## src/rtl/hs_merge_arbiter_pkg.sv

```systemverilog
// Shared types and helpers for the two-phase handshake merge arbiter.
// rr_pick is sized for the largest supported channel count (8).
package hs_merge_arbiter_pkg;

  typedef enum logic [0:0] {
    IDLE = 1'b0,
    WAIT = 1'b1
  } hs_state_e;

  localparam int SYNC_STAGES_DEF = 2;

  // Next pending index after last, wrapping modulo n_ch; returns last when nothing is pending.
  function automatic logic [2:0] rr_pick(input logic [7:0] pending,
                                         input logic [2:0] last,
                                         input logic [3:0] n_ch);
    logic [2:0] idx;
    logic [2:0] pick;
    logic       found;
    idx   = last;
    pick  = last;
    found = 1'b0;
    for (int i = 0; i < 8; i++) begin
      if ({1'b0, idx} == (n_ch - 4'd1)) begin
        idx = 3'd0;
      end else begin
        idx = idx + 3'd1;
      end
      if (!found && (i < int'(n_ch)) && pending[idx]) begin
        pick  = idx;
        found = 1'b1;
      end else begin
        found = found;
      end
    end
    return pick;
  endfunction

endpackage

```

## src/rtl/hs_merge_arbiter_if.sv

```systemverilog
// Bundle of the N-channel toggle handshake inputs and the merged output channel.
// slave is the arbiter's view; master is the requester/sink environment's view.
interface hs_merge_arbiter_if #(
  parameter int N_CH = 3,
  parameter int DW   = 8
);
  localparam int GW = $clog2(N_CH);

  logic [N_CH-1:0]    in_req;
  logic [N_CH-1:0]    in_ack;
  logic [N_CH*DW-1:0] in_data;
  logic               out_req;
  logic               out_ack;
  logic [DW-1:0]      out_data;
  logic [GW-1:0]      grant_idx;
  logic               busy;

  modport master (
    output in_req, in_data, out_ack,
    input  in_ack, out_req, out_data, grant_idx, busy
  );

  modport slave (
    input  in_req, in_data, out_ack,
    output in_ack, out_req, out_data, grant_idx, busy
  );

endinterface

```

## src/rtl/hs_merge_arbiter_sync.sv

```systemverilog
// W-bit multi-flop synchroniser for toggle signals arriving asynchronously to clk.
module hs_merge_arbiter_sync #(
  parameter int W      = 1,
  parameter int STAGES = 2
) (
  input  logic         clk,
  input  logic         rst_n,
  input  logic [W-1:0] async_in,
  output logic [W-1:0] sync_out
);

  logic [W-1:0] stage_r [STAGES];

  // Shift chain; stage 0 is the only flop that may go metastable.
  always_ff @(posedge clk or negedge rst_n) begin
    if (!rst_n) begin
      for (int i = 0; i < STAGES; i++) begin
        stage_r[i] <= '0;
      end
    end else begin
      stage_r[0] <= async_in;
      for (int i = 1; i < STAGES; i++) begin
        stage_r[i] <= stage_r[i-1];
      end
    end
  end

  assign sync_out = stage_r[STAGES-1];

endmodule

```

## src/rtl/hs_merge_arbiter.sv

```systemverilog
// Round-robin merge of N two-phase bundled-data channels onto one two-phase output.
// One transfer in flight at a time; all outputs are registered.
module hs_merge_arbiter
  import hs_merge_arbiter_pkg::*;
#(
  parameter int N_CH        = 3,
  parameter int DW          = 8,
  parameter int SYNC_STAGES = SYNC_STAGES_DEF
) (
  input  logic               clk,
  input  logic               rst_n,
  hs_merge_arbiter_if.slave  bus
);

  localparam int GW = $clog2(N_CH);

  logic [N_CH-1:0] req_s;
  logic            ack_s;
  logic [N_CH-1:0] pending_s;
  logic [7:0]      pend8_s;
  logic [2:0]      pick_s;
  logic [GW-1:0]   winner_s;
  logic            grant_en_s;
  logic            done_s;

  hs_state_e       state_r;
  hs_state_e       state_nxt_s;
  logic [N_CH-1:0] in_ack_r;
  logic            out_req_r;
  logic [DW-1:0]   out_data_r;
  logic [GW-1:0]   grant_idx_r;
  logic [GW-1:0]   last_grant_r;
  logic            busy_r;

  hs_merge_arbiter_sync #(.W(N_CH), .STAGES(SYNC_STAGES)) u_req_sync (
    .clk      (clk),
    .rst_n    (rst_n),
    .async_in (bus.in_req),
    .sync_out (req_s)
  );

  hs_merge_arbiter_sync #(.W(1), .STAGES(SYNC_STAGES)) u_ack_sync (
    .clk      (clk),
    .rst_n    (rst_n),
    .async_in (bus.out_ack),
    .sync_out (ack_s)
  );

  assign pending_s = req_s ^ in_ack_r;

  // Widen pending vector to the fixed width the round-robin helper expects.
  always_comb begin
    pend8_s               = 8'h00;
    pend8_s[N_CH-1:0]     = pending_s;
  end

  assign pick_s   = rr_pick(pend8_s, 3'(last_grant_r), 4'(N_CH));
  assign winner_s = GW'(pick_s);

  // FSM state register.
  always_ff @(posedge clk or negedge rst_n) begin
    if (!rst_n) begin
      state_r <= IDLE;
    end else begin
      state_r <= state_nxt_s;
    end
  end

  // Next-state logic; the downstream has acked once its phase matches out_req again.
  always_comb begin
    state_nxt_s = state_r;
    case (state_r)
      IDLE: begin
        if (|pending_s) state_nxt_s = WAIT;
        else            state_nxt_s = IDLE;
      end
      WAIT: begin
        if (ack_s == out_req_r) state_nxt_s = IDLE;
        else                    state_nxt_s = WAIT;
      end
      default: state_nxt_s = IDLE;
    endcase
  end

  // Output decode: grant strobe in IDLE, completion strobe in WAIT.
  always_comb begin
    grant_en_s = 1'b0;
    done_s     = 1'b0;
    case (state_r)
      IDLE: begin
        if (|pending_s) grant_en_s = 1'b1;
        else            grant_en_s = 1'b0;
      end
      WAIT: begin
        if (ack_s == out_req_r) done_s = 1'b1;
        else                    done_s = 1'b0;
      end
      default: begin
        grant_en_s = 1'b0;
        done_s     = 1'b0;
      end
    endcase
  end

  // Datapath: data latch, phase toggles and round-robin pointer.
  always_ff @(posedge clk or negedge rst_n) begin
    if (!rst_n) begin
      in_ack_r     <= '0;
      out_req_r    <= 1'b0;
      out_data_r   <= '0;
      grant_idx_r  <= '0;
      last_grant_r <= GW'(N_CH - 1);
      busy_r       <= 1'b0;
    end else if (grant_en_s) begin
      out_data_r  <= bus.in_data[winner_s*DW +: DW];
      grant_idx_r <= winner_s;
      out_req_r   <= ~out_req_r;
      busy_r      <= 1'b1;
    end else if (done_s) begin
      in_ack_r[grant_idx_r] <= ~in_ack_r[grant_idx_r];
      last_grant_r          <= grant_idx_r;
      busy_r                <= 1'b0;
    end else begin
      busy_r <= busy_r;
    end
  end

  assign bus.in_ack    = in_ack_r;
  assign bus.out_req   = out_req_r;
  assign bus.out_data  = out_data_r;
  assign bus.grant_idx = grant_idx_r;
  assign bus.busy      = busy_r;

endmodule

```

## src/flat_wrapper.sv

```systemverilog
// flat-port wrapper written by rule: the top's interface ports become plain ports
module hs_merge_arbiter_flat import hs_merge_arbiter_pkg::*;
#(
  parameter int N_CH        = 3,
  parameter int DW          = 8,
  parameter int SYNC_STAGES = SYNC_STAGES_DEF
)
  (clk, rst_n, bus_in_req, bus_in_data, bus_out_ack, bus_in_ack, bus_out_req, bus_out_data, bus_grant_idx, bus_busy);
  hs_merge_arbiter_if #(.N_CH(N_CH), .DW(DW)) bus_i ();
  input  logic clk;
  input  logic rst_n;
  input wire logic [$bits(bus_i.in_req)-1:0] bus_in_req;
  input wire logic [$bits(bus_i.in_data)-1:0] bus_in_data;
  input wire logic [$bits(bus_i.out_ack)-1:0] bus_out_ack;
  output wire logic [$bits(bus_i.in_ack)-1:0] bus_in_ack;
  output wire logic [$bits(bus_i.out_req)-1:0] bus_out_req;
  output wire logic [$bits(bus_i.out_data)-1:0] bus_out_data;
  output wire logic [$bits(bus_i.grant_idx)-1:0] bus_grant_idx;
  output wire logic [$bits(bus_i.busy)-1:0] bus_busy;
  assign bus_i.in_req = bus_in_req;
  assign bus_i.in_data = bus_in_data;
  assign bus_i.out_ack = bus_out_ack;
  assign bus_in_ack = bus_i.in_ack;
  assign bus_out_req = bus_i.out_req;
  assign bus_out_data = bus_i.out_data;
  assign bus_grant_idx = bus_i.grant_idx;
  assign bus_busy = bus_i.busy;
  hs_merge_arbiter #(.N_CH(N_CH), .DW(DW), .SYNC_STAGES(SYNC_STAGES)) u_core (.clk(clk), .rst_n(rst_n), .bus(bus_i));
endmodule
```

## config.mk

```make
export PLATFORM = asap7
export DESIGN_NAME = hs_merge_arbiter_flat
export DESIGN_NICKNAME = d
export VERILOG_FILES = /design/src/rtl/hs_merge_arbiter_pkg.sv /design/src/rtl/hs_merge_arbiter_if.sv /design/src/rtl/hs_merge_arbiter_sync.sv /design/src/rtl/hs_merge_arbiter.sv /design/src/flat_wrapper.sv
export SDC_FILE = /design/constraint.sdc
export NUM_CORES = 1
export LEC_CHECK = 0
export ABC_AREA = 1
export BUFFER_PORTS_ARGS = -buffer_cell BUFx3_ASAP7_75t_R
export CORE_MARGIN = 2.5
export CORE_UTILIZATION = 40
export CORNER = TC
export CTS_BUF_LIST = BUFx8_ASAP7_75t_R
export DETAILED_ROUTE_END_ITERATION = 8
export PLACE_DENSITY_LB_ADDON = 0.2
export SYNTH_ARGS = -nofsm -noshare
export SYNTH_HDL_FRONTEND = slang
export SYNTH_HIERARCHICAL = 1
export SYNTH_MINIMUM_KEEP_SIZE = 0
export SYNTH_SLANG_ARGS = --single-unit
```

## constraint.sdc

```tcl
# times in ps, capacitances in fF
create_clock -name clk -period 430 [get_ports clk]
set_clock_uncertainty 20 [all_clocks]
set_input_delay 86 -clock clk [delete_from_list [all_inputs] [get_ports clk]]
set_output_delay 86 -clock clk [all_outputs]
set_load 1 [all_outputs]
```

## asap7_excerpts/config.mk

```make
# Some lines of asap7/config.mk
# A value set with ?= is a default, which the design's own settings replace.
export DONT_USE_CELLS          = *x1p*_ASAP7* *xp*_ASAP7*
export DONT_USE_CELLS          += SDF* ICG*
export MIN_ROUTING_LAYER       ?= M2
export MIN_CLK_ROUTING_LAYER   ?= M4
export MAX_ROUTING_LAYER       ?= M7
```

## asap7_excerpts/tech.lef

```lef
# Some lines of asap7/lef/asap7_tech_1x_201209.lef
LAYER M1
  TYPE ROUTING ;
  DIRECTION VERTICAL ;
  PITCH 0.036 ;
  WIDTH 0.018 ;
END M1
LAYER M2
  TYPE ROUTING ;
  DIRECTION HORIZONTAL ;
  WIDTH 0.018 ;
  PITCH 0.045 0.036 ;
END M2
LAYER M3
  TYPE ROUTING ;
  DIRECTION VERTICAL ;
  PITCH 0.036 ;
  WIDTH 0.018 ;
END M3
LAYER M4
  TYPE ROUTING ;
  DIRECTION HORIZONTAL ;
  PITCH 0.048 ;
  WIDTH 0.024 ;
END M4
LAYER M5
  TYPE ROUTING ;
  DIRECTION VERTICAL ;
  PITCH 0.048 ;
  WIDTH 0.024 ;
END M5
LAYER M6
  TYPE ROUTING ;
  DIRECTION HORIZONTAL ;
  PITCH 0.064 ;
  WIDTH 0.032 ;
END M6
LAYER M7
  TYPE ROUTING ;
  DIRECTION VERTICAL ;
  PITCH 0.064 ;
  WIDTH 0.032 ;
  TYPE ROUTING ;
  DIRECTION VERTICAL ;
END M7
# Some lines of asap7/lef/asap7sc7p5t_28_R_1x_220121a.lef
SITE asap7sc7p5t
  CLASS CORE ;
  SIZE 0.054 BY 0.270 ;
END asap7sc7p5t
```

## asap7_excerpts/setRC.tcl

```tcl
# Some lines of asap7/setRC.tcl
# Resistance in kohm and capacitance in fF, per um of wire. Final timing uses extracted values instead.
set_layer_rc -layer M2 -resistance 4.62311E-02 -capacitance 1.84542E-01
set_layer_rc -layer M3 -resistance 3.63251E-02 -capacitance 1.53955E-01
set_layer_rc -layer M4 -resistance 2.03083E-02 -capacitance 1.89434E-01
set_layer_rc -layer M5 -resistance 1.93005E-02 -capacitance 1.71593E-01
set_layer_rc -layer M6 -resistance 1.18619E-02 -capacitance 1.76146E-01
set_layer_rc -layer M7 -resistance 1.25311E-02 -capacitance 1.47030E-01
set_wire_rc -signal -resistance 3.23151E-02 -capacitance 1.73323E-01
set_wire_rc -clock -resistance 5.13971E-02 -capacitance 1.44549E-01
```

## asap7_excerpts/cells.lib

```liberty
/* Excerpt of the cell library that the flow read, with its values unchanged. Cells: for some kinds
   of gate, the type with the most total area after synthesis of run 1. It also covers part of the
   worst setup path after synthesis of run 1. Delay tables are given for some arcs of that path, cut
   to the rows and columns near its slews and loads. Of an arc's conditions, only those that set its
   delay on the path are kept. Units and nominal conditions, the same in each file, are given once.
   Other cells, attributes and tables are omitted. */
/* asap7/lib/NLDM/asap7sc7p5t_AO_RVT_TT_nldm_211120.lib.gz */
library (asap7sc7p5t_AO_RVT_TT_nldm_211120) {
  delay_model : table_lookup;
  capacitive_load_unit (1,ff);
  leakage_power_unit : "1pW";
  time_unit : "1ps";
  voltage_unit : "1V";
  nom_temperature : 25;
  nom_voltage : 0.7;
  operating_conditions (PVT_0P7V_25C) {
    process : 1;
    temperature : 25;
    voltage : 0.7;
  }
  lu_table_template (delay_template_7x7_x1) {
    variable_1 : input_net_transition;
    variable_2 : total_output_net_capacitance;
  }
  cell (AO21x1_ASAP7_75t_R) {
    area : 0.08748;
    pin (Y) {
      direction : output;
      function : "(A1 * A2) + (B)";
      timing () {
        related_pin : "A1";
        timing_sense : positive_unate;
        timing_type : combinational;
        cell_fall (delay_template_7x7_x1) {
          index_1 ("5, 10, 20, 40");
          index_2 ("0.72, 1.44");
          values ( \
            "19.7031, 22.7409", \
            "21.1685, 24.2102", \
            "24.4273, 27.4572", \
            "29.9196, 33.0527" \
          );
        }
      }
    }
    pin (A1) {
      direction : input;
      capacitance : 0.556025;
    }
    pin (A2) {
      direction : input;
      capacitance : 0.57002;
    }
    pin (B) {
      direction : input;
      capacitance : 0.570737;
    }
  }
  cell (AOI21x1_ASAP7_75t_R) {
    area : 0.11664;
    leakage_power () {
      value : 126.959;
    }
    pin (Y) {
      direction : output;
      function : "(!A1 * !B) + (!A2 * !B)";
    }
    pin (A1) {
      direction : input;
      capacitance : 1.11252;
    }
    pin (A2) {
      direction : input;
      capacitance : 0.963289;
    }
    pin (B) {
      direction : input;
      capacitance : 1.13437;
    }
  }
}
/* asap7/lib/NLDM/asap7sc7p5t_INVBUF_RVT_TT_nldm_220122.lib.gz */
library (asap7sc7p5t_INVBUF_RVT_TT_nldm_211120) {
  lu_table_template (delay_template_7x7_x1) {
    variable_1 : input_net_transition;
    variable_2 : total_output_net_capacitance;
  }
  cell (BUFx4f_ASAP7_75t_R) {
    area : 0.11664;
    pin (Y) {
      direction : output;
      function : "A";
      timing () {
        related_pin : "A";
        timing_sense : positive_unate;
        timing_type : combinational;
        cell_fall (delay_template_7x7_x1) {
          index_1 ("10, 20, 40");
          index_2 ("11.52, 23.04, 46.08");
          values ( \
            "27.5197, 37.2111, 56.1482", \
            "31.1485, 40.7929, 59.7147", \
            "37.5894, 47.3104, 66.2207" \
          );
        }
      }
    }
    pin (A) {
      direction : input;
      capacitance : 1.00419;
    }
  }
  cell (INVx1_ASAP7_75t_R) {
    area : 0.04374;
    leakage_power () {
      value : 51.1588;
    }
    pin (Y) {
      direction : output;
      function : "!A";
      timing () {
        related_pin : "A";
        timing_sense : negative_unate;
        timing_type : combinational;
        cell_fall (delay_template_7x7_x1) {
          index_1 ("20, 40");
          index_2 ("0.72, 1.44, 2.88");
          values ( \
            "10.1061, 13.3743, 18.4017", \
            "13.269, 17.8226, 24.5832" \
          );
        }
      }
    }
    pin (A) {
      direction : input;
      capacitance : 0.619928;
    }
  }
}
/* asap7/lib/NLDM/asap7sc7p5t_OA_RVT_TT_nldm_211120.lib.gz */
library (asap7sc7p5t_OA_RVT_TT_nldm_211120) {
  lu_table_template (delay_template_7x7_x1) {
    variable_1 : input_net_transition;
    variable_2 : total_output_net_capacitance;
  }
  cell (OAI21x1_ASAP7_75t_R) {
    area : 0.11664;
    leakage_power () {
      value : 140.085;
    }
    pin (Y) {
      direction : output;
      function : "(!A1 * !A2) + (!B)";
      timing () {
        related_pin : "B";
        timing_sense : negative_unate;
        timing_type : combinational;
        when : "(!A1 * A2)";
        cell_fall (delay_template_7x7_x1) {
          index_1 ("20, 40");
          index_2 ("0.72, 1.44");
          values ( \
            "12.418, 15.0063", \
            "15.9785, 19.4435" \
          );
        }
      }
    }
    pin (A1) {
      direction : input;
      capacitance : 1.1124;
    }
    pin (A2) {
      direction : input;
      capacitance : 0.952497;
    }
    pin (B) {
      direction : input;
      capacitance : 1.25069;
    }
  }
}
/* asap7/lib/NLDM/asap7sc7p5t_SEQ_RVT_TT_nldm_220123.lib */
library (asap7sc7p5t_SEQ_RVT_TT_nldm_220123) {
  lu_table_template (delay_template_7x7) {
    variable_1 : input_net_transition;
    variable_2 : total_output_net_capacitance;
  }
  cell (DFFASRHQNx1_ASAP7_75t_R) {
    area : 0.37908;
    leakage_power () {
      value : 288.555;
    }
    pin (QN) {
      direction : output;
      function : "IQN";
      timing () {
        related_pin : "CLK";
        timing_sense : non_unate;
        timing_type : rising_edge;
        cell_fall (delay_template_7x7) {
          index_1 ("5, 10");
          index_2 ("5.76, 11.52, 23.04");
          values ( \
            "80.6453, 102.26, 141.037", \
            "82.3745, 103.994, 142.767" \
          );
        }
      }
    }
    pin (CLK) {
      direction : input;
      capacitance : 0.462899;
    }
    pin (D) {
      direction : input;
      capacitance : 0.561679;
    }
    pin (RESETN) {
      direction : input;
      capacitance : 0.73979;
    }
    pin (SETN) {
      direction : input;
      capacitance : 1.07945;
    }
    ff (IQN,IQNN) {
      clear : "!SETN";
      clocked_on : "CLK";
      next_state : "!D";
      preset : "!RESETN";
    }
  }
}
/* asap7/lib/NLDM/asap7sc7p5t_SIMPLE_RVT_TT_nldm_211120.lib.gz */
library (asap7sc7p5t_SIMPLE_RVT_TT_nldm_211120) {
  lu_table_template (delay_template_7x7_x1) {
    variable_1 : input_net_transition;
    variable_2 : total_output_net_capacitance;
  }
  cell (NAND2x1_ASAP7_75t_R) {
    area : 0.08748;
    pin (Y) {
      direction : output;
      function : "(!A) + (!B)";
      timing () {
        related_pin : "A";
        timing_sense : negative_unate;
        timing_type : combinational;
        cell_fall (delay_template_7x7_x1) {
          index_1 ("10, 20, 40");
          index_2 ("0.72, 1.44");
          values ( \
            "8.81233, 10.9406", \
            "10.6367, 13.1409", \
            "13.2224, 16.3091" \
          );
        }
      }
    }
    pin (A) {
      direction : input;
      capacitance : 0.990183;
    }
    pin (B) {
      direction : input;
      capacitance : 0.990331;
    }
  }
  cell (NAND3x2_ASAP7_75t_R) {
    area : 0.2916;
    pin (Y) {
      direction : output;
      function : "(!A) + (!B) + (!C)";
      timing () {
        related_pin : "A";
        timing_sense : negative_unate;
        timing_type : combinational;
        cell_fall (delay_template_7x7_x1) {
          index_1 ("20, 40");
          index_2 ("5.76, 11.52");
          values ( \
            "18.1345, 26.3446", \
            "23.1942, 32.6091" \
          );
        }
      }
    }
    pin (A) {
      direction : input;
      capacitance : 2.64384;
    }
    pin (B) {
      direction : input;
      capacitance : 2.58437;
    }
    pin (C) {
      direction : input;
      capacitance : 2.38467;
    }
  }
  cell (NOR3x1_ASAP7_75t_R) {
    area : 0.16038;
    leakage_power () {
      value : 93.686;
    }
    pin (Y) {
      direction : output;
      function : "(!A * !B * !C)";
    }
    pin (A) {
      direction : input;
      capacitance : 1.31584;
    }
    pin (B) {
      direction : input;
      capacitance : 1.27821;
    }
    pin (C) {
      direction : input;
      capacitance : 1.2352;
    }
  }
}
```

Use of the excerpt's cells after synthesis of run 1
cells by type
  library cell      number  area of all instances (um2)
  DFFASRHQNx1       26      9.856
  AOI21x1           27      3.149
  NOR3x1            16      2.566
  INVx1             51      2.231
  OAI21x1           14      1.633
  NAND2x1           13      1.137
  AO21x1            9       0.787
  NAND3x2           1       0.292
  BUFx4f            1       0.117
  other types (18)  67      6.532
  total             225     28.300

Cell delays on the worst setup path before layout of run 1
OpenSTA, ideal clock, no wires.

launch
  path kind = flip-flop to flip-flop
  clock arrival at the launching flip-flop = 0.0 ps

arc by arc
  library cell  timing arc  edges         input transition (ps)  output load (fF)  arc delay (ps)  arrival at the output (ps)
  DFFASRHQNx1   CLK to QN   rise to fall  0.0                    5.87              79.3            79.3
  NAND2x1       B to Y      fall to rise  57.1                   1.75              27.9            107.2
  INVx1         A to Y      rise to fall  31.0                   2.20              19.0            126.2
  NAND2x1       A to Y      fall to rise  21.7                   3.12              26.2            152.4
  NAND3x2       A to Y      rise to fall  35.5                   5.85              22.2            174.5
  INVx2         A to Y      fall to rise  29.1                   2.09              14.8            189.3
  NAND2x1       A to Y      rise to fall  16.6                   0.55              9.5             198.8
  AO21x1        A1 to Y     fall to fall  11.8                   1.00              22.9            221.7
  BUFx4f        A to Y      fall to fall  11.7                   11.78             28.4            250.1
  INVx4         A to Y      fall to rise  24.2                   9.99              20.8            270.9
  OAI21x1       B to Y      rise to fall  26.9                   0.96              14.6            285.5
  AOI21x1       A2 to Y     fall to rise  15.9                   0.56              12.4            297.9

at the end point
  arrival = 297.9 ps
  required time = 386.2 ps
  setup slack = 88.3 ps

==> flow_metrics.py, run 1 <==
metrics = {
    "hold_path": {
        "min_from": "bus_in_req[0]",
        "hp-class": "in -> reg",
    },
    "die": {
        "dieArea_um2": 180,
        "initial_core_util_pct": 41.7,
        "die_w_um": 13.4,
        "core.rowCount": 30,
        "core_um2": 67.8,
        "die_y_um": 13.4,
        "io_pins": 45,
    },
    "timing": {
        "finalSetupViolCount": 0,
        "hold_ws_ps": 16.7,
        "finalMaxSlewViolations": 0,
        "post-route-min-period_ps": 375,
        "max_clock_freq_mhz": 2670,
        "fin_setup_tns_ps": 0,
        "rsz0062_at_grt": "false",
        "timing.final.crit_share_pct": 87.1,
        "post-route-worst-setup-slack_ps": 55.3,
        "max_slew_margin_pct": 71.3,
        "hold_viol": 0,
        "worstMarginPinSlew_ps": 91.8,
    },
    "yosys": {
        "synth_area_leaders": "DFFASRHQNx1 35%, AOI21x1 11%, NOR3x1 9.1%",
        "synth-warning-count": 35,
        "netlist_instances": 225,
        "synth_area_leader_cell": "DFFASRHQNx1",
        "syn_area_um2": 28.3,
        "ys_ff_latch": 26,
        "synth_top_area_share_pct": 34.8,
        "avgSynthCellArea_um2": 0.126,
        "ys_types": 27,
        "seq_area_frac_synth_pct": 34.8,
    },
    "placed_design": {
        "place_area_um2": 34.2,
        "place_hpwl_um": 469,
        "io_buffer_count": 44,
        "finalWeightedCongestion": 0.540,
        "dp_slack_ps": 52.6,
        "place_inst": 347,
    },
    "routing": {
        "wirelength_um": 555,
        "drcViolationCount": 0,
        "vias": 1889,
        "vias_per_cell": 5.38,
        "drtAntennaViolNets": 0,
        "post_drt_wl_per_cell_um": 1.58,
        "dr.pass1.iters": 3,
        "drtIter0Drc": 13,
    },
    "power": {
        "p_per_area_nw_per_um2": 16200,
        "p_leak_uw": 0.0221,
        "ir_drop_uv": 3590,
    },
    "run_status": {
        "outcome": "complete, no violations",
    },
    "critical_path": {
        "r2r_cells": 10,
        "cp-startpoint": "u_core/last_grant_r[1]",
        "start_kind": "register",
        "reg2reg_from": "u_core/last_grant_r[1]",
        "path_class": "reg -> reg",
        "critPathCapture": "u_core/bus.out_data[4]",
        "required_ps": 440,
        "r2r_slack_ps": 55,
        "end_kind": "register",
        "arrival_ps": 385,
        "path_max_fanout": 6,
        "rr_endpoint": "u_core/bus.out_data[4]",
    },
    "final_layout": {
        "n_antenna_cell": 0,
        "layout.nets": 322,
        "ff_latch_area_um2": 9.86,
        "drive_above_1_share_pct": 28.9,
        "nFillCells": 403,
        "syn2layout_area_growth_pct": 23.0,
        "multiInputGateArea_um2": 14.2,
        "mostFrequentLayoutCells": "51 x INVx1, 47 x BUFx3, 27 x AOI21x1",
        "stdcell_area_um2": 34.8,
        "fin_cells": 351,
        "final_common_cell": "INVx1",
    },
    "clock_network": {
        "clock_latency_ps": 47,
        "clockBufferDepth": 2,
        "clkSlewWorstSetupHoldPaths_ps": 20,
        "cts.sinks": 26,
        "root_buffer": "BUFx8",
        "postCtsSetupBuffers": 0,
        "numCtsBuffers": 3,
        "cts_tree": "built",
        "htreeDepth": 1,
        "post_cts_resized": 0,
        "postCtsHoldBufs": 0,
    },
    "global_routing": {
        "grt_pass1_vias": 1877,
        "grt_first_pass_wirelength_um": 925,
        "grt.total_usage_pct": 3.94,
        "overflow": 0,
        "grt_max_degree": 27,
    },
    "flow_run": {
        "cap_violations": 0,
    },
}
[sequential cells by signal (all words and copies together), names as in the netlist]
signal / cells
u_core/bus.out_data: 8
u_core/bus.in_ack: 3
u_core/u_req_sync/stage_r: 3
u_core/u_req_sync/sync_out: 3
u_core/bus.grant_idx: 2
u_core/last_grant_r: 2
u_core/bus.busy: 1
u_core/bus.out_req: 1
u_core/state_r: 1
u_core/u_ack_sync/stage_r: 1
u_core/u_ack_sync/sync_out: 1
[logic make-up (layout without fill, tap and decap cells)]
kind of cell / Yosys count / in the layout / share of synthesized area (%)
AO/OA/AOI/OAI: 55 / 55 / 21.5
XOR/XNOR: 5 / 5 / 2.83
buffers and inverters: 72 / 115 / 14.5
flip-flops: 26 / 26 / 34.8
other: 3 / 26 / 0.464
AND/OR/NAND/NOR: 64 / 64 / 25.9
[worst max-delay path, stage by stage (launching register included)]
cell and delay (ps):
DFFASRHQNx1 85, INVx3 23, NOR2x2 19, OAI21x1 27, NAND3x2 37, INVx2 15, NAND2x1 15, AO21x1 49
BUFx3 39, AOI21x1 14, AOI21x1 14
[worst min path at each step]
stage	end	slack [ps]	depth (start not counted)
6_report	u_core/u_req_sync/stage_r[3]	17	1
2_1_floorplan	u_core/u_ack_sync/sync_out	31	1
3_5_place_dp	u_core/u_req_sync/sync_out[2]	32	1
5_1_grt	u_core/u_req_sync/stage_r[3]	15	1
3_3_place_gp	u_core/u_req_sync/sync_out[2]	32	1
4_1_cts	u_core/u_req_sync/stage_r[3]	16	1
[cells in the mapped netlist, drive strengths merged]
cell type and count:
AOI21 27, AO21 9, OR3 3, TIEHI 3
AND3 1, NAND3 2, OR4 1, OAI21 14
OA21 5, INV 64, BUF 8, AND2 7
NOR3 17, NOR2 20, XNOR2 2, XOR2 3
NAND2 13, DFFASRHQN 26
[metrics by stage]
stage | utilization, % | power, uW
after global routing | 51.3 | 594
final | 51.3 | 562
after floorplan | - | 469
after CTS | 51.3 | 569
after detailed placement | 50.5 | 520
after global placement | 50.5 | 518
[per-layer routing]
| layer | wire length (um) | up-vias | GRT usage [%] |
|---|---|---|---|
| M4 | 46 | 33 | 1.97 |
| M7 | 0 | - | 0 |
| M5 | 48 | 0 | 1.94 |
| M6 | 0 | 0 | 0 |
| M1 | - | 783 | - |
| M3 | 258 | 71 | 7.51 |
| M2 | 201 | 1002 | 7.86 |
[layout make-up]
type                       instances  share of cell area (%)
clock buffer                       3                    1.51
clock inverter                     1                   0.209
inverter                          64                    9.05
multi-input combinational        124                    40.8
sequential                        26                    28.3
tap                               60                    5.03
tie                               26                    3.27
timing repair buffer              47                    11.8
[report_power, final]
group | total (uW) | internal, uW | switching [uW] | leakage [uW]
clock network | 49.1 | 24.9 | 24.2 | 0.000793
registers | 128 | 107 | 21.8 | 0.00465
logic | 385 | 151 | 234 | 0.0167
Power figures use the tool's default switching activity.
==> inputs of run 2 (changes only) <==
Settings changed: RECOVER_POWER set to 50.
==> flow_metrics.py, run 2 (same netlist as run 1, synthesis figures left out) <==
metrics = {
    "run_status": {
        "outcome": "complete, no violations",
    },
    "final_layout": {
        "nFillCells": 405,
        "final_common_cell": "INVx1",
        "mostFrequentLayoutCells": "51 x INVx1, 42 x BUFx3, 27 x AOI21x1",
        "drive_above_1_share_pct": 28.9,
        "fin_cells": 351,
        "n_antenna_cell": 0,
        "syn2layout_area_growth_pct": 22.7,
        "layout.nets": 322,
        "largest_reg_flops": 8,
    },
    "routing": {
        "drtAntennaViolNets": 0,
        "drcViolationCount": 0,
        "vias": 1889,
        "post_drt_wl_per_cell_um": 1.58,
        "drtIter0Drc": 13,
        "dr.pass1.iters": 3,
        "vias_per_cell": 5.38,
        "wirelength_um": 555,
    },
    "flow_run": {
        "cap_violations": 0,
    },
    "power": {
        "ir_drop_uv": 3590,
        "p_per_area_nw_per_um2": 16200,
        "clock_power_share_pct": 8.7,
        "combinationalPowerShare_pct": 68.4,
        "p_leak_uw": 0.0220,
        "p_int_uw": 282,
        "seq_power_share_pct": 22.8,
        "p_sw_share_pct": 49.7,
        "p_sw_uw": 280,
    },
    "clock_network": {
        "root_buffer": "BUFx8",
        "postCtsSetupBuffers": 0,
        "cts.sinks": 26,
        "htreeDepth": 1,
        "clkSlewWorstSetupHoldPaths_ps": 19,
        "numCtsBuffers": 3,
        "clock_latency_ps": 47,
        "cts_tree": "built",
        "clockBufferDepth": 2,
        "postCtsHoldBufs": 0,
        "post_cts_resized": 0,
    },
    "timing": {
        "hold_viol": 0,
        "worstMarginPinSlew_ps": 127,
        "finalMaxSlewViolations": 0,
        "timing.final.crit_share_pct": 87.1,
        "post-route-min-period_ps": 375,
        "max_slew_margin_pct": 60.4,
        "rsz0062_at_grt": "false",
        "max_clock_freq_mhz": 2670,
        "finalSetupViolCount": 0,
        "fin_setup_tns_ps": 0,
    },
    "critical_path": {
        "path_max_fanout": 6,
        "path_class": "reg -> reg",
        "start_kind": "register",
        "required_ps": 440,
        "end_kind": "register",
        "arrival_ps": 385,
    },
    "die": {
        "initial_core_util_pct": 41.7,
        "core_um2": 67.8,
        "die_w_um": 13.4,
        "dieArea_um2": 180,
        "die_y_um": 13.4,
        "io_pins": 45,
        "core.rowCount": 30,
    },
    "global_routing": {
        "grt.total_usage_pct": 3.94,
        "grt_pass1_vias": 1877,
        "grt_first_pass_wirelength_um": 925,
        "grt_max_degree": 27,
        "overflow": 0,
    },
    "placed_design": {
        "io_buffer_count": 44,
        "place_hpwl_um": 469,
        "finalWeightedCongestion": 0.540,
        "place_inst": 347,
    },
    "hold_path": {
        "hp-class": "in -> reg",
    },
}
[run 2: worst max-delay path, cell delays in order (launching register included)]
cell	delay, ps
DFFASRHQNx1	85
INVx3	23
NOR2x2	19
OAI21x1	27
NAND3x2	37
INVx2	15
NAND2x1	15
AO21x1	49
BUFx3	39
AOI21x1	14
AOI21x1	14
[run 2: layer usage]
metal / wire length (um) / vias up / share of wire [%] / global-route usage [%]
M7: 0 / - / 0 / 0
M6: 0 / 0 / 0 / 0
M5: 48 / 0 / 8.6 / 1.94
M4: 46 / 33 / 8.3 / 1.97
M3: 259 / 72 / 47 / 7.51
M2: 200 / 1001 / 36 / 7.86
M1: - / 783 / - / -
[run 2: power groups by stage]
stage	sequential, uW	clock, uW	combinational (uW)
after floorplan	128	0	341
after CTS	129	50.1	390
after global routing	131	52.0	411
final	128	49.0	385
after global placement	130	0	388
after detailed placement	131	0	389
[run 2: worst paths after layout]
kind / to / cells after the start / slack, ps / startpoint
worst max-delay path: u_core/bus.out_data[4] / 10 / 55 / u_core/last_grant_r[1]
worst min-delay path: u_core/u_req_sync/stage_r[3] / 1 / 18 / bus_in_req[0]
worst max register to register: u_core/bus.out_data[4] / 10 / 55 / u_core/last_grant_r[1]
worst min register to register: u_core/u_req_sync/sync_out[0] / 1 / 31 / u_core/u_req_sync/stage_r[3]
max in group asynchronous: u_core/last_grant_r[1] / 1 / 293 / rst_n
min in group asynchronous: u_core/bus.out_data[7] / 1 / 30 / rst_n
[run 2: final cells by class]
| cell class | count | area [um2] | share of cell area, % |
|---|---|---|---|
| Inverter | 64 | 3.15 | 9.07 |
| Clock inverter | 1 | 0.0729 | 0.210 |
| Multi-Input combinational cell | 124 | 14.2 | 40.9 |
| Tie cell | 26 | 1.14 | 3.27 |
| Clock buffer | 3 | 0.525 | 1.51 |
| Tap cell | 60 | 1.75 | 5.04 |
| Sequential cell | 26 | 9.86 | 28.4 |
| Timing Repair Buffer | 47 | 4.04 | 11.6 |
[run 2: stage by stage]
stage	area (um2)	total power, uW	hold slack, ps	utilization, %	setup slack (ps)
floorplan	29.3	469	31.4	-	88.3
global placement	34.2	518	31.6	50.5	58.5
detailed placement	34.2	520	32.0	50.5	52.6
CTS	34.8	569	15.9	51.3	56.1
global route	34.7	594	16.6	51.2	39.9
finish	34.7	562	18.2	51.2	55.5
==> inputs of run 3 (changes only) <==
Settings changed: ABC_AREA 1 to not set.
==> flow_metrics.py, run 3 <==
metrics = {
    "run_status": {
        "outcome": "complete, no violations",
    },
    "die": {
        "die_w_um": 12.1,
        "io_pins": 45,
        "core_um2": 47.4,
        "dieArea_um2": 146,
        "core.rowCount": 25,
        "die_y_um": 12.1,
        "initial_core_util_pct": 42.2,
    },
    "routing": {
        "drcViolationCount": 0,
        "vias_per_cell": 5.76,
        "vias": 1411,
        "drtIter0Drc": 27,
        "wirelength_um": 449,
        "dr.pass1.iters": 2,
        "drtAntennaViolNets": 0,
        "post_drt_wl_per_cell_um": 1.83,
    },
    "clock_network": {
        "clockBufferDepth": 2,
        "postCtsHoldBufs": 0,
        "clkSlewWorstSetupHoldPaths_ps": 19,
        "root_buffer": "BUFx8",
        "postCtsSetupBuffers": 0,
        "cts_tree": "built",
        "cts.sinks": 26,
        "post_cts_resized": 0,
        "htreeDepth": 1,
        "numCtsBuffers": 3,
        "clock_latency_ps": 47,
    },
    "critical_path": {
        "start_kind": "register",
        "rr_endpoint": "u_core/bus.out_data[6]",
        "end_kind": "register",
        "cp-startpoint": "u_core/bus.in_ack[0]",
        "r2r_slack_ps": 123,
        "r2r_cells": 5,
        "path_class": "reg -> reg",
        "critPathCapture": "u_core/bus.out_data[6]",
        "reg2reg_from": "u_core/bus.in_ack[0]",
        "required_ps": 451,
        "arrival_ps": 328,
        "path_max_fanout": 9,
    },
    "timing": {
        "hold_ws_ps": 19.2,
        "finalSetupViolCount": 0,
        "worstMarginPinSlew_ps": 124,
        "rsz0062_at_grt": "false",
        "max_clock_freq_mhz": 3260,
        "max_slew_margin_pct": 61.1,
        "fin_setup_tns_ps": 0,
        "finalMaxSlewViolations": 0,
        "post-route-min-period_ps": 307,
        "hold_viol": 0,
        "timing.final.crit_share_pct": 71.3,
    },
    "final_layout": {
        "final_common_cell": "BUFx3",
        "fin_cells": 245,
        "stdcell_area_um2": 26.3,
        "layout.nets": 226,
        "syn2layout_area_growth_pct": 31.4,
        "nFillCells": 250,
        "mostFrequentLayoutCells": "39 x BUFx3, 26 x DFFASRHQNx1, 26 x TIEHIx1",
        "largest_reg_flops": 8,
        "drive_above_1_share_pct": 49.2,
        "n_antenna_cell": 0,
    },
    "global_routing": {
        "grt_first_pass_wirelength_um": 702,
        "grt_pass1_vias": 1366,
        "grt.total_usage_pct": 3.74,
        "overflow": 0,
        "grt_max_degree": 27,
    },
    "yosys": {
        "seq_area_frac_synth_pct": 49.3,
        "synth-warning-count": 35,
        "netlist_instances": 130,
        "synth_ff_type": "DFFASRHQNx1",
        "synth_area_leader_cell": "DFFASRHQNx1",
        "ys_types": 25,
        "avgSynthCellArea_um2": 0.154,
        "syn_area_um2": 20.0,
        "synthArstFlopShare_pct": 100,
        "synth_common_cells": "26 x DFFASRHQNx1, 20 x INVx1, 16 x OA22x2",
        "yosysMostFrequentCell": "DFFASRHQNx1",
        "synth_area_leaders": "DFFASRHQNx1 49%, OA22x2 12%, OA21x2 5.1%",
        "ys_ff_latch": 26,
        "synth_top_area_share_pct": 49.3,
    },
    "hold_path": {
        "hp-class": "in -> reg",
    },
    "power": {
        "p_per_area_nw_per_um2": 16400,
        "finalPower_uw": 430,
        "p_leak_uw": 0.0173,
        "ir_drop_uv": 3330,
    },
    "placed_design": {
        "finalWeightedCongestion": 0.502,
        "place_inst": 241,
        "place_hpwl_um": 363,
        "io_buffer_count": 44,
        "place_area_um2": 25.7,
    },
    "flow_run": {
        "cap_violations": 0,
    },
}
[run 3: power breakdown]
group	leakage [uW]	internal, uW	total (uW)	switching (uW)
clock	0.000793	24.9	47.9	23.0
combinational	0.0118	135	249	114
sequential	0.00471	111	133	21.8
total	0.0173	271	430	159
[run 3: layer usage]
metal / GRT usage, % / vias to the layer above / routed length (um)
M1: - / 525 / -
M2: 6.35 / 773 / 130
M3: 7.29 / 82 / 213
M4: 2.59 / 31 / 61
M5: 2.23 / 0 / 43
M6: 0 / 0 / 0
M7: 0 / - / 0
[run 3: area by class of cell]
cell class                 count  area (um2)  share of cell area [%]
multi-input combinational     66        7.93                    30.2
clock buffer                   3       0.525                    2.00
clock inverter                 1      0.0729                   0.277
tap                           50        1.46                    5.55
sequential                    26        9.86                    37.5
tie                           26        1.14                    4.33
inverter                      29        1.52                    5.77
timing repair buffer          44        3.78                    14.4
[run 3: stage by stage]
step	util [%]	worst slack, ps
floorplan	-	141
global placement	54.3	128
detailed placement	54.3	125
CTS	55.6	122
global route	55.4	116
finish	55.4	123
[run 3: how the worst min path moves through the flow]
stage / from / end / depth (start not counted)
6_report: bus_in_req[1] / u_core/u_req_sync/stage_r[4] / 1
5_1_grt: bus_in_req[2] / u_core/u_req_sync/stage_r[5] / 1
4_1_cts: bus_in_req[1] / u_core/u_req_sync/stage_r[4] / 1
3_5_place_dp: u_core/u_req_sync/stage_r[5] / u_core/u_req_sync/sync_out[2] / 1
3_3_place_gp: u_core/u_req_sync/stage_r[5] / u_core/u_req_sync/sync_out[2] / 1
2_1_floorplan: u_core/u_ack_sync/stage_r[1] / u_core/u_ack_sync/sync_out / 1
[run 3: kinds of logic (layout without fill, tap and decap cells)]
kind of cell / count (synthesis) / in the layout / synth area share [%]
other: 3 / 26 / 0.656
flip-flops: 26 / 26 / 49.3
AND/OR/NAND/NOR: 15 / 15 / 7.73
AO/OA/AOI/OAI: 43 / 43 / 25.5
XOR/XNOR: 8 / 8 / 6.42
buffers and inverters: 35 / 77 / 10.4
[run 3: worst max-delay path, stage by stage (launching register included)]
cell         delay (ps)
DFFASRHQNx1          71
XOR2x2               51
NOR3x2               30
AO221x1              63
OA22x2               38
OA22x2               26
